## src/rtl/seg7_scan_ctrl.sv

```systemverilog
// Time-multiplexed scan controller for a common-anode multi-digit 7-segment
// display sharing a single external bcd_to_7 decoder. Each digit slot is a
// BLANK guard (anodes off, decoder settling) followed by a DRIVE window. New
// display values arrive through a load/ready handshake into a shadow register
// and are swapped into the active register only at the frame boundary.
//
//   state   | meaning
//   --------+------------------------------------------------------------
//   BLANK   | all anodes off, decoder fed the next digit, lasts BLANK_CYCLES
//   DRIVE   | anode idx on, segments gated onto bus, lasts REFRESH_DIV
module seg7_scan_ctrl #(
    parameter int NUM_DIGITS   = 4,
    parameter int REFRESH_DIV  = 1000,
    parameter int BLANK_CYCLES = 2
) (
    input  logic                    clk,
    input  logic                    rst_n,
    input  logic                    load,
    output logic                    ready,
    input  logic [4*NUM_DIGITS-1:0] bcd_in,
    input  logic                    blank_lz,
    output logic                    x1,
    output logic                    x2,
    output logic                    x3,
    output logic                    x4,
    input  logic                    A,
    input  logic                    B,
    input  logic                    C,
    input  logic                    D,
    input  logic                    E,
    input  logic                    F,
    input  logic                    G,
    output logic [6:0]              seg,
    output logic [NUM_DIGITS-1:0]   an,
    output logic                    frame_tick
);

    localparam int CNT_MAX = (REFRESH_DIV > BLANK_CYCLES) ? REFRESH_DIV : BLANK_CYCLES;
    localparam int CW      = (CNT_MAX > 1) ? $clog2(CNT_MAX) : 1;
    localparam int IW      = (NUM_DIGITS > 1) ? $clog2(NUM_DIGITS) : 1;

    typedef enum logic {
        ST_BLANK = 1'b0,
        ST_DRIVE = 1'b1
    } state_t;

    state_t                  state;
    logic [IW-1:0]           idx;
    logic [CW-1:0]           cnt;
    logic [4*NUM_DIGITS-1:0] active;
    logic [4*NUM_DIGITS-1:0] shadow;
    logic                    pending;

    logic                    blank_done;
    logic                    drive_done;
    logic                    last_digit;
    logic [3:0]              cur_digit;
    logic [NUM_DIGITS-1:0]   upper_zero;
    logic                    lz_hit;
    logic                    suppress;

    assign blank_done = (state == ST_BLANK) && (cnt == CW'(BLANK_CYCLES - 1));
    assign drive_done = (state == ST_DRIVE) && (cnt == CW'(REFRESH_DIV - 1));
    assign last_digit = (idx == IW'(NUM_DIGITS - 1));

    // Frame boundary: last cycle of the last digit's drive window.
    assign frame_tick = drive_done && last_digit;

    // Slot sequencer: BLANK guard then DRIVE window, advancing idx after each drive.
    always_ff @(posedge clk or negedge rst_n) begin
        if (!rst_n) begin
            state <= ST_BLANK;
            cnt   <= '0;
            idx   <= '0;
        end else begin
            case (state)
                ST_BLANK: begin
                    if (blank_done) begin
                        state <= ST_DRIVE;
                        cnt   <= '0;
                    end else begin
                        cnt <= cnt + 1'b1;
                    end
                end
                ST_DRIVE: begin
                    if (drive_done) begin
                        state <= ST_BLANK;
                        cnt   <= '0;
                        idx   <= last_digit ? '0 : idx + 1'b1;
                    end else begin
                        cnt <= cnt + 1'b1;
                    end
                end
                default: begin
                    state <= ST_BLANK;
                    cnt   <= '0;
                end
            endcase
        end
    end

    // Load handshake into shadow; swap into active only at the frame boundary.
    // ready is the inverse of pending, so a load and a swap never coincide.
    always_ff @(posedge clk or negedge rst_n) begin
        if (!rst_n) begin
            active  <= '0;
            shadow  <= '0;
            pending <= 1'b0;
            ready   <= 1'b1;
        end else if (load && ready) begin
            shadow  <= bcd_in;
            pending <= 1'b1;
            ready   <= 1'b0;
        end else if (frame_tick && pending) begin
            active  <= shadow;
            pending <= 1'b0;
            ready   <= 1'b1;
        end
    end

    // Digit mux and leading-zero detection: upper_zero[i] means digits i..top are all 0.
    always_comb begin
        cur_digit = '0;
        lz_hit    = 1'b0;
        upper_zero[NUM_DIGITS-1] = (active[4*NUM_DIGITS-1 -: 4] == 4'd0);
        for (int i = NUM_DIGITS - 2; i >= 0; i--) begin
            upper_zero[i] = upper_zero[i+1] && (active[i*4 +: 4] == 4'd0);
        end
        for (int i = 0; i < NUM_DIGITS; i++) begin
            if (idx == IW'(i)) begin
                cur_digit = active[i*4 +: 4];
            end
        end
        // Digit 0 is never leading-zero blanked, so the scan starts at 1.
        for (int i = 1; i < NUM_DIGITS; i++) begin
            if (idx == IW'(i)) begin
                lz_hit = upper_zero[i];
            end
        end
    end

    assign suppress = (cur_digit > 4'd9) || (blank_lz && lz_hit);

    assign {x1, x2, x3, x4} = cur_digit;

    // Anode decode: only the current digit is pulled low, and only while driving.
    always_comb begin
        an = '1;
        for (int i = 0; i < NUM_DIGITS; i++) begin
            if ((state == ST_DRIVE) && (idx == IW'(i))) begin
                an[i] = 1'b0;
            end
        end
    end

    assign seg = ((state == ST_DRIVE) && !suppress) ? {A, B, C, D, E, F, G} : 7'b0;

endmodule

```

## config.mk

```make
export PLATFORM = asap7
export DESIGN_NAME = seg7_scan_ctrl
export DESIGN_NICKNAME = d
export VERILOG_FILES = /design/src/rtl/seg7_scan_ctrl.sv
export SDC_FILE = /design/constraint.sdc
export NUM_CORES = 1
export LEC_CHECK = 0
export ABC_AREA = 1
export BUFFER_PORTS_ARGS = -buffer_cell BUFx2_ASAP7_75t_R
export CORE_ASPECT_RATIO = 0.5
export CORE_MARGIN = 1
export CORE_UTILIZATION = 53
export CORNER = WC
export DETAILED_ROUTE_END_ITERATION = 10
export GPL_TIMING_DRIVEN = 1
export PLACE_DENSITY = 0.79
export SLEW_MARGIN = 15
export SYNTH_ARGS = -nofsm -noshare
export SYNTH_HDL_FRONTEND = slang
export SYNTH_SLANG_ARGS = --single-unit
export TNS_END_PERCENT = 1
```

## constraint.sdc

```tcl
# times in ps, capacitances in fF
create_clock -name clk -period 420 [get_ports clk]
set_input_delay 63 -clock clk [delete_from_list [all_inputs] [get_ports clk]]
set_output_delay 63 -clock clk [all_outputs]
set_load 2 [all_outputs]
```

== Yosys cells after proc, flatten, opt, wreduce, memory -nomap -nowiden ==
Index checks and enable logic that the tools add are counted.

* Flip-flop bits (word level): 47
* Input bits: 27
* Output and inout port bits: 17
* Logic and storage cells: 62

* Add/sub/neg operators: 2
* Order comparisons: 1
* Eq/ne operators: 5
* Multiplexer cells: 23
* Bitwise logic cells: 2
* Reductions and logical operators: 22

{| class="wikitable"
|+ Operators by type and width
! kind !! number
|-
| $mux W10 || 2
|-
| $pmux W10 S2 || 1
|-
| $mux W4 || 4
|-
| $logic_and A1 B1 Y1 || 13
|-
| $mux W1 || 13
|-
| $logic_not A4 Y1 || 3
|-
| $add A10 B1 Y10 const B || 1
|-
| $eq A10 B1 Y1 const B || 1
|-
| $eq A10 B10 Y1 const B || 1
|-
| $mux W7 || 1
|-
| $eq A2 B2 Y1 const B || 2
|-
| $gt A4 B4 Y1 const B || 1
|-
| $reduce_and A2 Y1 || 2
|-
| $add A2 B1 Y2 const B || 1
|-
| $eq A2 B1 Y1 const B || 1
|-
| $logic_not A2 Y1 || 1
|-
| $mux W2 || 1
|-
| $not A1 Y1 || 2
|-
| $pmux W1 S2 || 1
|-
| $reduce_bool A2 Y1 || 1
|-
| $logic_not A1 Y1 || 1
|-
| $logic_or A1 B1 Y1 || 1
|}

== Longest topological paths before layout ==
Gate-level depths: netlist of the first run.

* Depth after elaboration: 11
* Mapped depth: 9
* Gate-level depth less buffers: 8

== Worst setup path before layout of the first run ==
No wires, ideal clock.

* Kind: flip-flop to output port
* Start: register idx[1]
* End: output port seg[0]
* Arrival time: 354.5 ps
* Path slack: 2.5 ps
* Cell stages (with the launch flop): 7
* Buffers on the path: 1
* Path through: DFFASRHQNx1 -> BUFx12f -> NOR2x2 -> AO21x1 -> OAI21x1 -> AOI21x1 -> NOR3x1

* Longest elaborated chain between the ends: 10
* Elaborated cells on any way between the ends: 17

{| class="wikitable"
|+ RTL lines
! what !! RTL line !! source
|-
| from (decl) || 48 || <nowiki>logic [IW-1:0] idx;</nowiki>
|-
| from (signal assigned) || 89 || <nowiki>idx <= last_digit ? '0 : idx + 1'b1;</nowiki>
|-
| $logic_not A2 Y1 || 130 || <nowiki>if (idx == IW'(i)) begin</nowiki>
|-
| $mux W4 (4 in a row) || 130 ||
|-
| $gt A4 B4 Y1 || 142 || <nowiki>assign suppress = (cur_digit > 4'd9) || (blank_lz && lz_hit);</nowiki>
|-
| $logic_or A1 B1 Y1 * || 142 ||
|-
| $logic_not A1 Y1 * || 156 || <nowiki>assign seg = ((state == ST_DRIVE) && !suppress) ? {A, B, C, D, E, F, G} : 7'b0;</nowiki>
|-
| $logic_and A1 B1 Y1 * || 156 ||
|-
| $mux W7 * || 156 ||
|-
| to (decl) || 33 || <nowiki>output logic [6:0] seg,</nowiki>
|}

Mark *: on every way between the ends. The rest lies on a longest branch, timed or not.

== Final worst setup path of the first run ==
* Start: register idx[0]
* End: output port seg[0]

The elaborated chain is that of the path after synthesis.

==> flow_summary.yaml, run 1 <==
placed_design:
  hpwl_um: 617
  placed_area_um2: 49.7
  dpl_worst_slack_ps: -53.3
  dp_cells: 448
  place_congestion: 0.527
  port_buffers: 43
critical_path:
  r2r_end: "cnt[7]$_DFF_PN0_"
  endpoint_kind: "output pin"
  setup.worst_path.start: "idx[0]$_DFFE_PN0P_"
  crit_required_ps: 357
  path_max_fanout: 7
  worstSetupEndpoint: "seg[0]"
  cp_slowest_stage_delay_ps: 134
  start_kind: "flop"
  cp_num_cells: 7
  crit_chain: "AND2x2 -> AO21x1 -> OAI21x1 -> AOI21x1 -> BUFx6f -> NOR3x1 -> BUFx3"
  cp_top_family: "flip-flops"
  cp.buffers_inverters: 2
  worstSetupPathType: "reg2out"
  worst_path_max_delay_cell: "DFFASRHQNx1"
  reg2regPathDepth: 8
  rrSetupSlack_ps: 13
  cp.arrival_ps: 460
  r2r_start: "cnt[0]$_DFF_PN0_"
power:
  p_leak_nw: 581
  clock_power_share_pct: 43.5
  pwr-share-comb_pct: 9.7
  internal-power_mw: 0.0859
  power_density_nw_per_um2: 2500
  peakVddDrop_uv: 1820
  swShare_pct: 32.7
  seqPwrFrac_pct: 46.8
  p_sw_mw: 0.0421
sta:
  finalWorstSetupSlack_ps: -103
  finalCritPeriodShare_pct: 125
  whs_ps: 5.85
  setup_viol: 16
  maxSlewHeadroom_pct: 44.0
  fmax_mhz: 1910
  rsz0062_at_grt: "yes"
  worstMarginPinSlew_ps: 179
  finalMaxSlewViolations: 0
  final-hold-violation-count: 0
  fin_skew_ps: 4.95
  min_period_ps: 523
floorplan:
  io_pins: 44
  die-height_um: 8.34
  rows: 23
  coreArea_um2: 78.5
  die_area_um2: 122
  start_util_pct: 54.2
  fp.dieW_um: 14.7
cells_and_area:
  num-fill-cells: 393
  area_growth_pct: 20.8
  diodes: 0
  fin_nets: 442
  drive_above_1_share_pct: 30.3
  fin_cells: 462
  fin_area_um2: 51.4
  utilization_pct: 65.5
route:
  ant_nets: 0
  finalWirelength_um: 760
  top_signal_layer_used: "M5"
  drc: 0
  initialDrtViolationCount: 54
  dr_wl_m3_um: 399
  vias_per_cell: 6.15
  drt-m2-wl_um: 274
  drt_pass1_iterations: 3
  num_vias: 2840
  wl_m4_um: 54
  routedWlPerCell_um: 1.65
clock_network:
  clock-sinks: 47
  htreeDepth: 2
  cts_buffers: 5
  insertion_delay_ps: 84
  cts_buffer_depth: 2
  cts_tree: "done"
  clkTransAtPathRegs_ps: 40
  root_buffer: "BUFx4"
outcome:
  violations: "setup timing"
  status: "finished, violations left"
logic_synthesis:
  postSynth.asyncResetShare_pct: 100
  ys.flop_type: "DFFASRHQNx1"
  yosysTopAreaCell: "DFFASRHQNx1"
  synthTopCellsByArea: "DFFASRHQNx1 42%, NAND3x1 7.5%, AO21x1 5.8%, OAI21x1 5.5%, INVx1 5.3%"
  syn_area_per_cell_um2: 0.143
  yosys_warnings: 1
  synth_seq_cells: 47
  synth_top_area_share_pct: 41.9
  ys_types: 32
  seq_area_frac_synth_pct: 41.9
  synth_common_cells: "52 x INVx1, 47 x DFFASRHQNx1, 28 x AO21x1"
  synthesis.area_um2: 42.5
  syn_inst: 298
  yosysMostFrequentCell: "INVx1"
grt:
  grt_pass1_wl_um: 1250
  grt_pass1_vias: 2800
  grt_util_all_layers_pct: 8.07
  grt_max_degree: 28
  grt_overflow: 0
run:
  cap_viol_max_count: 0
hold_path:
  hp-class: "in2async"
layout make-up:
cell class / instances / area [um2] / share of cell area [%]
clock inverter: 2 / 0.204 / 0.397
inverter: 61 / 2.86 / 5.56
clock buffer: 6 / 0.583 / 1.13
timing repair buffer: 75 / 5.98 / 11.6
sequential: 47 / 17.8 / 34.7
tie: 47 / 2.06 / 4.00
multi-input combinational: 178 / 20.6 / 40.0
tap: 46 / 1.34 / 2.61
cell usage in the layout (no fill, tap or decap):
cell         synthesis  routed
AND2x2               5       5
AND3x1              25      25
AND4x1               2       2
AO21x1              28      28
AO21x2               1       1
AO31x2               1       1
AOI21x1              3       3
AOI221x1             1       1
BUFx2                4      57
BUFx3                2      15
BUFx4                0       5
BUFx6f               1       4
DFFASRHQNx1         47      47
INVx1               52      52
INVx2                6       6
INVx3                2       2
INVx4                1       2
INVx6                0       1
NAND2x1             20      20
NAND2x2             13      13
NAND3x1             20      20
NAND3x2              1       1
NOR2x1              15      13
NOR2x2               4       6
NOR3x1              10      10
NOR3x2               1       1
OA21x2               2       2
OAI21x1             20      20
OR3x1                2       2
TIEHIx1              1      47
XNOR2x2              1       1
XOR2x2               3       3
power by group through the flow:
stage,Combinational (mW),Clock (mW),Sequential [mW]
2_1_floorplan,0.00496,0,0.0621
3_3_place_gp,0.0116,0,0.0621
3_5_place_dp,0.0118,0,0.0621
4_1_cts,0.0123,0.0568,0.0601
5_1_grt,0.0133,0.0603,0.0601
6_report,0.0125,0.0560,0.0601
layer usage:
metal / up-vias / global-route usage (%)
M1: 1127 / -
M2: 1530 / 16.5
M3: 148 / 17.5
M4: 35 / 2.51
M5: 0 / 2.75
M6: 0 / 0
M7: - / 0
cell families (layout without fill, tap and decap cells):
| kind of cell | after synthesis | after routing | synth area share, % |
|---|---|---|---|
| simple gates | 118 | 118 | 32.8 |
| other cells | 1 | 47 | 0.103 |
| buf+inv | 72 | 144 | 9.94 |
| xor+xnor | 4 | 4 | 1.51 |
| compound gates | 56 | 56 | 13.8 |
| flops | 47 | 47 | 41.9 |
flip-flops by register name (all words and copies together), names as in the netlist:
| register | count |
|---|---|
| active | 16 |
| shadow | 16 |
| cnt | 10 |
| idx | 2 |
| pending | 1 |
| ready | 1 |
| state | 1 |
worst min path at each step:
| stage | startpoint | endpoint | slack, ps | depth (start not counted) |
|---|---|---|---|---|
| global placement | rst_n | cnt[9]$_DFF_PN0_ | 84 | 1 |
| finish | rst_n | cnt[9]$_DFF_PN0_ | 6 | 2 |
| CTS | rst_n | cnt[4]$_DFF_PN0_ | 6 | 2 |
| floorplan | rst_n | ready$_DFFE_PN1P_ | 20 | 0 |
| detailed placement | rst_n | cnt[9]$_DFF_PN0_ | 85 | 1 |
| global route | rst_n | cnt[8]$_DFF_PN0_ | 7 | 2 |
what timing repair did:
action,CTS,global route
resized for setup,11,6
setup buffers,3,2
hold endpoints to repair,14,0
endpoints found under the setup margin,16,26
pin swaps,4,11
hold buffers,1,0
through the flow:
stage | setup TNS [ps] | power (mW)
after global placement | -266 | 0.0737
after CTS | -880 | 0.129
after floorplan | 0 | 0.0671
after detailed placement | -355 | 0.0740
after global routing | -1296 | 0.134
final | -1070 | 0.129
(Power assumes the default switching activity.)
==> run 2: changes to the inputs <==
--- a/config.mk
+++ b/config.mk
@@ -13,7 +13,7 @@
 export CORNER = WC
 export DETAILED_ROUTE_END_ITERATION = 10
 export GPL_TIMING_DRIVEN = 1
-export PLACE_DENSITY = 0.79
+export PLACE_DENSITY_LB_ADDON = 0.2
 export SLEW_MARGIN = 15
 export SYNTH_ARGS = -nofsm -noshare
 export SYNTH_HDL_FRONTEND = slang
==> run 2 against run 1 <==
Effect of this change: the run ends with hold timing, setup timing unresolved; critical path depth is 1 higher; utilization is 0.13 points higher; total power is 0.86% higher; largest cell class unchanged; highest routed layer unchanged.
==> flow_summary.yaml, run 2 (synthesis results as in run 1) <==
floorplan:
  die_area_um2: 122
  die-height_um: 8.34
  start_util_pct: 54.2
  coreArea_um2: 78.5
  io_pins: 44
  fp.dieW_um: 14.7
  rows: 23
clock_network:
  cts_buffer_depth: 2
  cts_tree: "done"
  cts_buffers: 5
  clock-sinks: 47
  insertion_delay_ps: 85
  root_buffer: "BUFx4"
  htreeDepth: 2
  clkTransAtPathRegs_ps: 44
  hold_buffers: 0
cells_and_area:
  final_cell_mix: "55 x BUFx2, 52 x INVx1, 47 x DFFASRHQNx1, 47 x TIEHIx1, 28 x AO21x1"
  drive_above_1_share_pct: 30.0
  area_growth_pct: 21.1
  reg.largest.list: "active x16, shadow x16, cnt x10"
  fin_nets: 442
  fin_cells: 462
  final_common_cell: "BUFx2"
  diodes: 0
  utilization_pct: 65.6
route:
  num_vias: 2891
  finalWirelength_um: 751
  vias_per_cell: 6.26
  drt_pass1_iterations: 3
  routedWlPerCell_um: 1.63
  initialDrtViolationCount: 52
  ant_nets: 0
  drc: 0
power:
  swShare_pct: 34.1
  p_leak_nw: 580
  power_density_nw_per_um2: 2520
  p_sw_mw: 0.0442
  clock_power_share_pct: 44.1
  seqPwrFrac_pct: 46.3
  pwr-share-comb_pct: 9.6
  peakVddDrop_uv: 1590
  internal-power_mw: 0.0849
critical_path:
  cp.arrival_ps: 463
  path_max_fanout: 7
  crit_required_ps: 357
  start_kind: "flop"
  worstSetupPathType: "reg2out"
  endpoint_kind: "output pin"
  setup.worst_path.start: "idx[1]$_DFFE_PN0P_"
  r2r_start: "cnt[0]$_DFF_PN0_"
outcome:
  status: "finished, violations left"
  violations: "hold timing, setup timing"
sta:
  setup_viol: 16
  finalCritPeriodShare_pct: 125
  finalSetupTns_ps: -1096
  finalMaxSlewViolations: 0
  fin_skew_ps: 6.19
  rsz0062_at_grt: "yes"
  finalWorstSetupSlack_ps: -106
  whs_ps: -0.518
  worstMarginPinSlew_ps: 193
  maxSlewHeadroom_pct: 39.8
  final-hold-violation-count: 3
  fmax_mhz: 1900
  min_period_ps: 526
grt:
  grt_overflow: 0
  grt_util_all_layers_pct: 8.03
  grt_pass1_vias: 2755
  grt_max_degree: 28
  grt_pass1_wl_um: 1250
placed_design:
  dp_cells: 452
  place_congestion: 0.567
  hpwl_um: 603
  port_buffers: 43
hold_path:
  hp-class: "in2async"
run:
  cap_viol_max_count: 0
## run 2: repair_timing
item / 4_1_cts / 5_1_grt
gates resized for setup: 11 / 5
gates cloned: 0 / 0
setup endpoints to repair: 16 / 19
pin swaps: 3 / 6
setup buffers: 1 / 1
## run 2: area by class of cell
cell class / count / area, um2
clock buffers: 5 / 0.510
flip-flops and latches: 47 / 17.8
fillers: 408 / 27.0
clock inverters: 3 / 0.481
repair buffers: 75 / 5.93
well taps: 46 / 1.34
tie cells: 47 / 2.06
multi-input cells: 178 / 20.5
inverters: 61 / 2.86
## run 2: metal layers
metal	global-route usage, %	wire [um]	vias up
M7	0	0	-
M6	0	0	0
M5	2.25	29	0
M4	2.70	58	38
M3	16.0	365	148
M2	18.3	298	1578
M1	-	-	1127
## run 2: worst max-delay path, stage by stage (launching register included)
cell         delay [ps]
DFFASRHQNx1         129
BUFx3                51
NOR2x1               16
AO21x1               39
OAI21x1              26
AOI21x1              23
BUFx6f               36
NOR3x1               23
BUFx3                34
## run 2: power groups by stage
stage,logic (mW),clock network (mW),registers [mW]
2_1_floorplan,0.00496,0,0.0621
3_3_place_gp,0.0117,0,0.0621
3_5_place_dp,0.0119,0,0.0621
4_1_cts,0.0123,0.0577,0.0601
5_1_grt,0.0132,0.0615,0.0600
6_report,0.0124,0.0572,0.0601
## run 2: final timing paths
kind | end | slack, ps | cells after the start
worst max-delay path | seg[1] | -106 | 8
min in group clk | shadow[9]$_DFFE_PN0P_ | 19 | 3
worst min register to register | active[3]$_DFFE_PN0P_ | 96 | 3
max in group asynchronous | shadow[10]$_DFFE_PN0P_ | 278 | 2
worst min-delay path | cnt[9]$_DFF_PN0_ | -0.5 | 1
worst max register to register | active[3]$_DFFE_PN0P_ | 14 | 7
## run 2: stage by stage
step,instance area (um2),setup slack [ps],power (mW)
2_1_floorplan,44.6,2.53,0.0671
5_1_grt,51.5,-123,0.135
3_3_place_gp,50.0,-39.3,0.0739
6_report,51.5,-106,0.130
4_1_cts,51.3,-102,0.130
3_5_place_dp,50.0,-50.7,0.0740
==> run 3: changes to the inputs <==
--- a/config.mk
+++ b/config.mk
@@ -5,11 +5,11 @@
 export SDC_FILE = /design/constraint.sdc
 export NUM_CORES = 1
 export LEC_CHECK = 0
-export ABC_AREA = 1
+export ABC_AREA = 0
 export BUFFER_PORTS_ARGS = -buffer_cell BUFx2_ASAP7_75t_R
 export CORE_ASPECT_RATIO = 0.5
 export CORE_MARGIN = 1
-export CORE_UTILIZATION = 53
+export CORE_UTILIZATION = 51
 export CORNER = WC
 export DETAILED_ROUTE_END_ITERATION = 10
 export GPL_TIMING_DRIVEN = 1
==> run 3 against run 2 <==
Effect of this change: the flow finishes with violations (setup timing); combinational power grew 45%; non-clock buffer count grew 9; register-to-register slack lost 35 ps; wire length shrank 12%; cell count shrank 16%; clock-buffer cell count grew 1; utilization grew 2.2 points; first-iteration DRC count grew 48%; sequential share of layout area grew 4.6 points.
==> flow_summary.yaml, run 3 <==
sta:
  final-hold-violation-count: 0
  fmax_mhz: 1930
  finalMaxSlewViolations: 0
  finalWorstSetupSlack_ps: -97.5
  whs_ps: 0.298
  maxSlewHeadroom_pct: 39.5
  rsz0062_at_grt: "yes"
  fin_skew_ps: 5.80
  finalSetupTns_ps: -1143
  min_period_ps: 517
  setup_viol: 28
  worstMarginPinSlew_ps: 194
  finalCritPeriodShare_pct: 123
critical_path:
  path_max_fanout: 7
  crit_top_cell: "BUFx6f"
  reg2regPathDepth: 6
  worst_path_max_delay_cell: "DFFASRHQNx1"
  setup.worst_path.start: "idx[1]$_DFFE_PN0P_"
  cp_slowest_stage_delay_ps: 115
  crit_chain: "BUFx6f -> AND2x4 -> AO211x2 -> AND4x2 -> OA211x2 -> BUFx6f"
  rrSetupSlack_ps: -21
  worstSetupPathType: "reg2out"
  cp_top_family: "flip-flops"
  cp.arrival_ps: 454
  endpoint_kind: "output pin"
  crit_required_ps: 357
  start_kind: "flop"
  cp.buffers_inverters: 2
  r2r_end: "active[11]$_DFFE_PN0P_"
  r2r_start: "idx[1]$_DFFE_PN0P_"
hold_path:
  hp-class: "in2async"
clock_network:
  clock-sinks: 47
  insertion_delay_ps: 84
  cts_buffers: 5
  root_buffer: "BUFx4"
  cts_buffer_depth: 2
  htreeDepth: 2
  clkTransAtPathRegs_ps: 42
  cts_tree: "done"
placed_design:
  place_congestion: 0.544
  dpl_worst_slack_ps: -8.00
  hpwl_um: 490
  placed_area_um2: 42.3
  dp_cells: 361
  port_buffers: 43
cells_and_area:
  final_common_cell: "BUFx2"
  fin_cells: 386
  reg.largest.list: "active x16, shadow x16, cnt x10"
  final_cell_mix: "61 x BUFx2, 47 x DFFASRHQNx1, 47 x TIEHIx1"
  drive_above_1_share_pct: 43.3
  utilization_pct: 67.8
  area_growth_pct: 26.5
  diodes: 0
  num-fill-cells: 350
  fin_nets: 370
  fin_area_um2: 45.5
power:
  peakVddDrop_uv: 2010
  p_leak_nw: 569
  finalPower_mw: 0.172
  power_density_nw_per_um2: 3770
floorplan:
  die-height_um: 7.94
  rows: 21
  io_pins: 44
  start_util_pct: 53.6
  coreArea_um2: 67.1
  fp.dieW_um: 13.9
  die_area_um2: 110
logic_synthesis:
  syn_inst: 226
  synth_seq_cells: 47
  synth_common_cells: "47 x DFFASRHQNx1, 19 x OA21x2, 18 x NOR2x1"
  syn_area_per_cell_um2: 0.159
  yosysMostFrequentCell: "DFFASRHQNx1"
  synth_top_area_share_pct: 49.6
  ys.flop_type: "DFFASRHQNx1"
  synthTopCellsByArea: "DFFASRHQNx1 50%, AOI21x1 5.5%, OA21x2 5.4%, NOR2x1 4.4%, AO21x1 4.1%"
  yosysTopAreaCell: "DFFASRHQNx1"
  ys_types: 28
  postSynth.asyncResetShare_pct: 100
  yosys_warnings: 1
  seq_area_frac_synth_pct: 49.6
  synthesis.area_um2: 35.9
route:
  routedWlPerCell_um: 1.71
  initialDrtViolationCount: 77
  drt_pass1_iterations: 2
  drc: 0
  num_vias: 2482
  dr_wl_m3_um: 327
  finalWirelength_um: 659
  ant_nets: 0
  drt-m2-wl_um: 242
  vias_per_cell: 6.43
  wl_m4_um: 52
run:
  cap_viol_max_count: 0
outcome:
  violations: "setup timing"
  status: "finished, violations left"
grt:
  grt_pass1_wl_um: 1080
  grt_overflow: 0
  grt_max_degree: 29
  grt_util_all_layers_pct: 7.76
  grt_pass1_vias: 2308
-- run 3: repair_timing --
action | 4_1_cts | 5_1_grt
hold buffers | 0 | 14
endpoints found under the setup margin | 29 | 33
endpoints found under the hold margin | 0 | 14
pin swaps | 2 | 7
setup buffers | 2 | 0
gates cloned | 1 | 0
resized for setup | 26 | 9
-- run 3: worst max path at each step --
| stage | end | slack [ps] | depth (start not counted) |
|---|---|---|---|
| 6_report | seg[4] | -97 | 6 |
| 4_1_cts | seg[0] | -94 | 6 |
| 5_1_grt | seg[4] | -108 | 6 |
| 3_5_place_dp | seg[0] | -8 | 6 |
| 3_3_place_gp | seg[0] | -0.6 | 6 |
| 2_1_floorplan | seg[0] | 2 | 6 |
-- run 3: layout make-up --
cell class,instances,area [um2],area share (%)
Multi-Input combinational cell,148,16.0,35.1
Inverter,10,0.481,1.06
Clock inverter,2,0.190,0.417
Tap cell,42,1.22,2.69
Timing Repair Buffer,84,7.07,15.5
Sequential cell,47,17.8,39.2
Clock buffer,6,0.685,1.51
Tie cell,47,2.06,4.52
-- run 3: where the power goes --
| group | leakage [nW] | switching (mW) | internal, mW |
|---|---|---|---|
| clock network | 14.7 | 0.0348 | 0.0254 |
| logic | 429 | 0.00814 | 0.00940 |
| registers | 126 | 0.00444 | 0.0888 |
-- run 3: cells by family after synthesis --
kind of cell,synth area share [%]
AND/OR/NAND/NOR,17.7
XOR/XNOR,2.68
AO/OA/AOI/OAI,23.2
flip-flops,49.6
other,0.122
buffers and inverters,6.77
-- run 3: metal layers --
layer	vias up	global-route usage, %	part of all wire, %
M5	0	3.40	5.5
M3	124	15.8	50
M6	0	0	0
M7	-	0	0
M2	1362	16.1	37
M4	36	3.06	7.9
M1	960	-	-
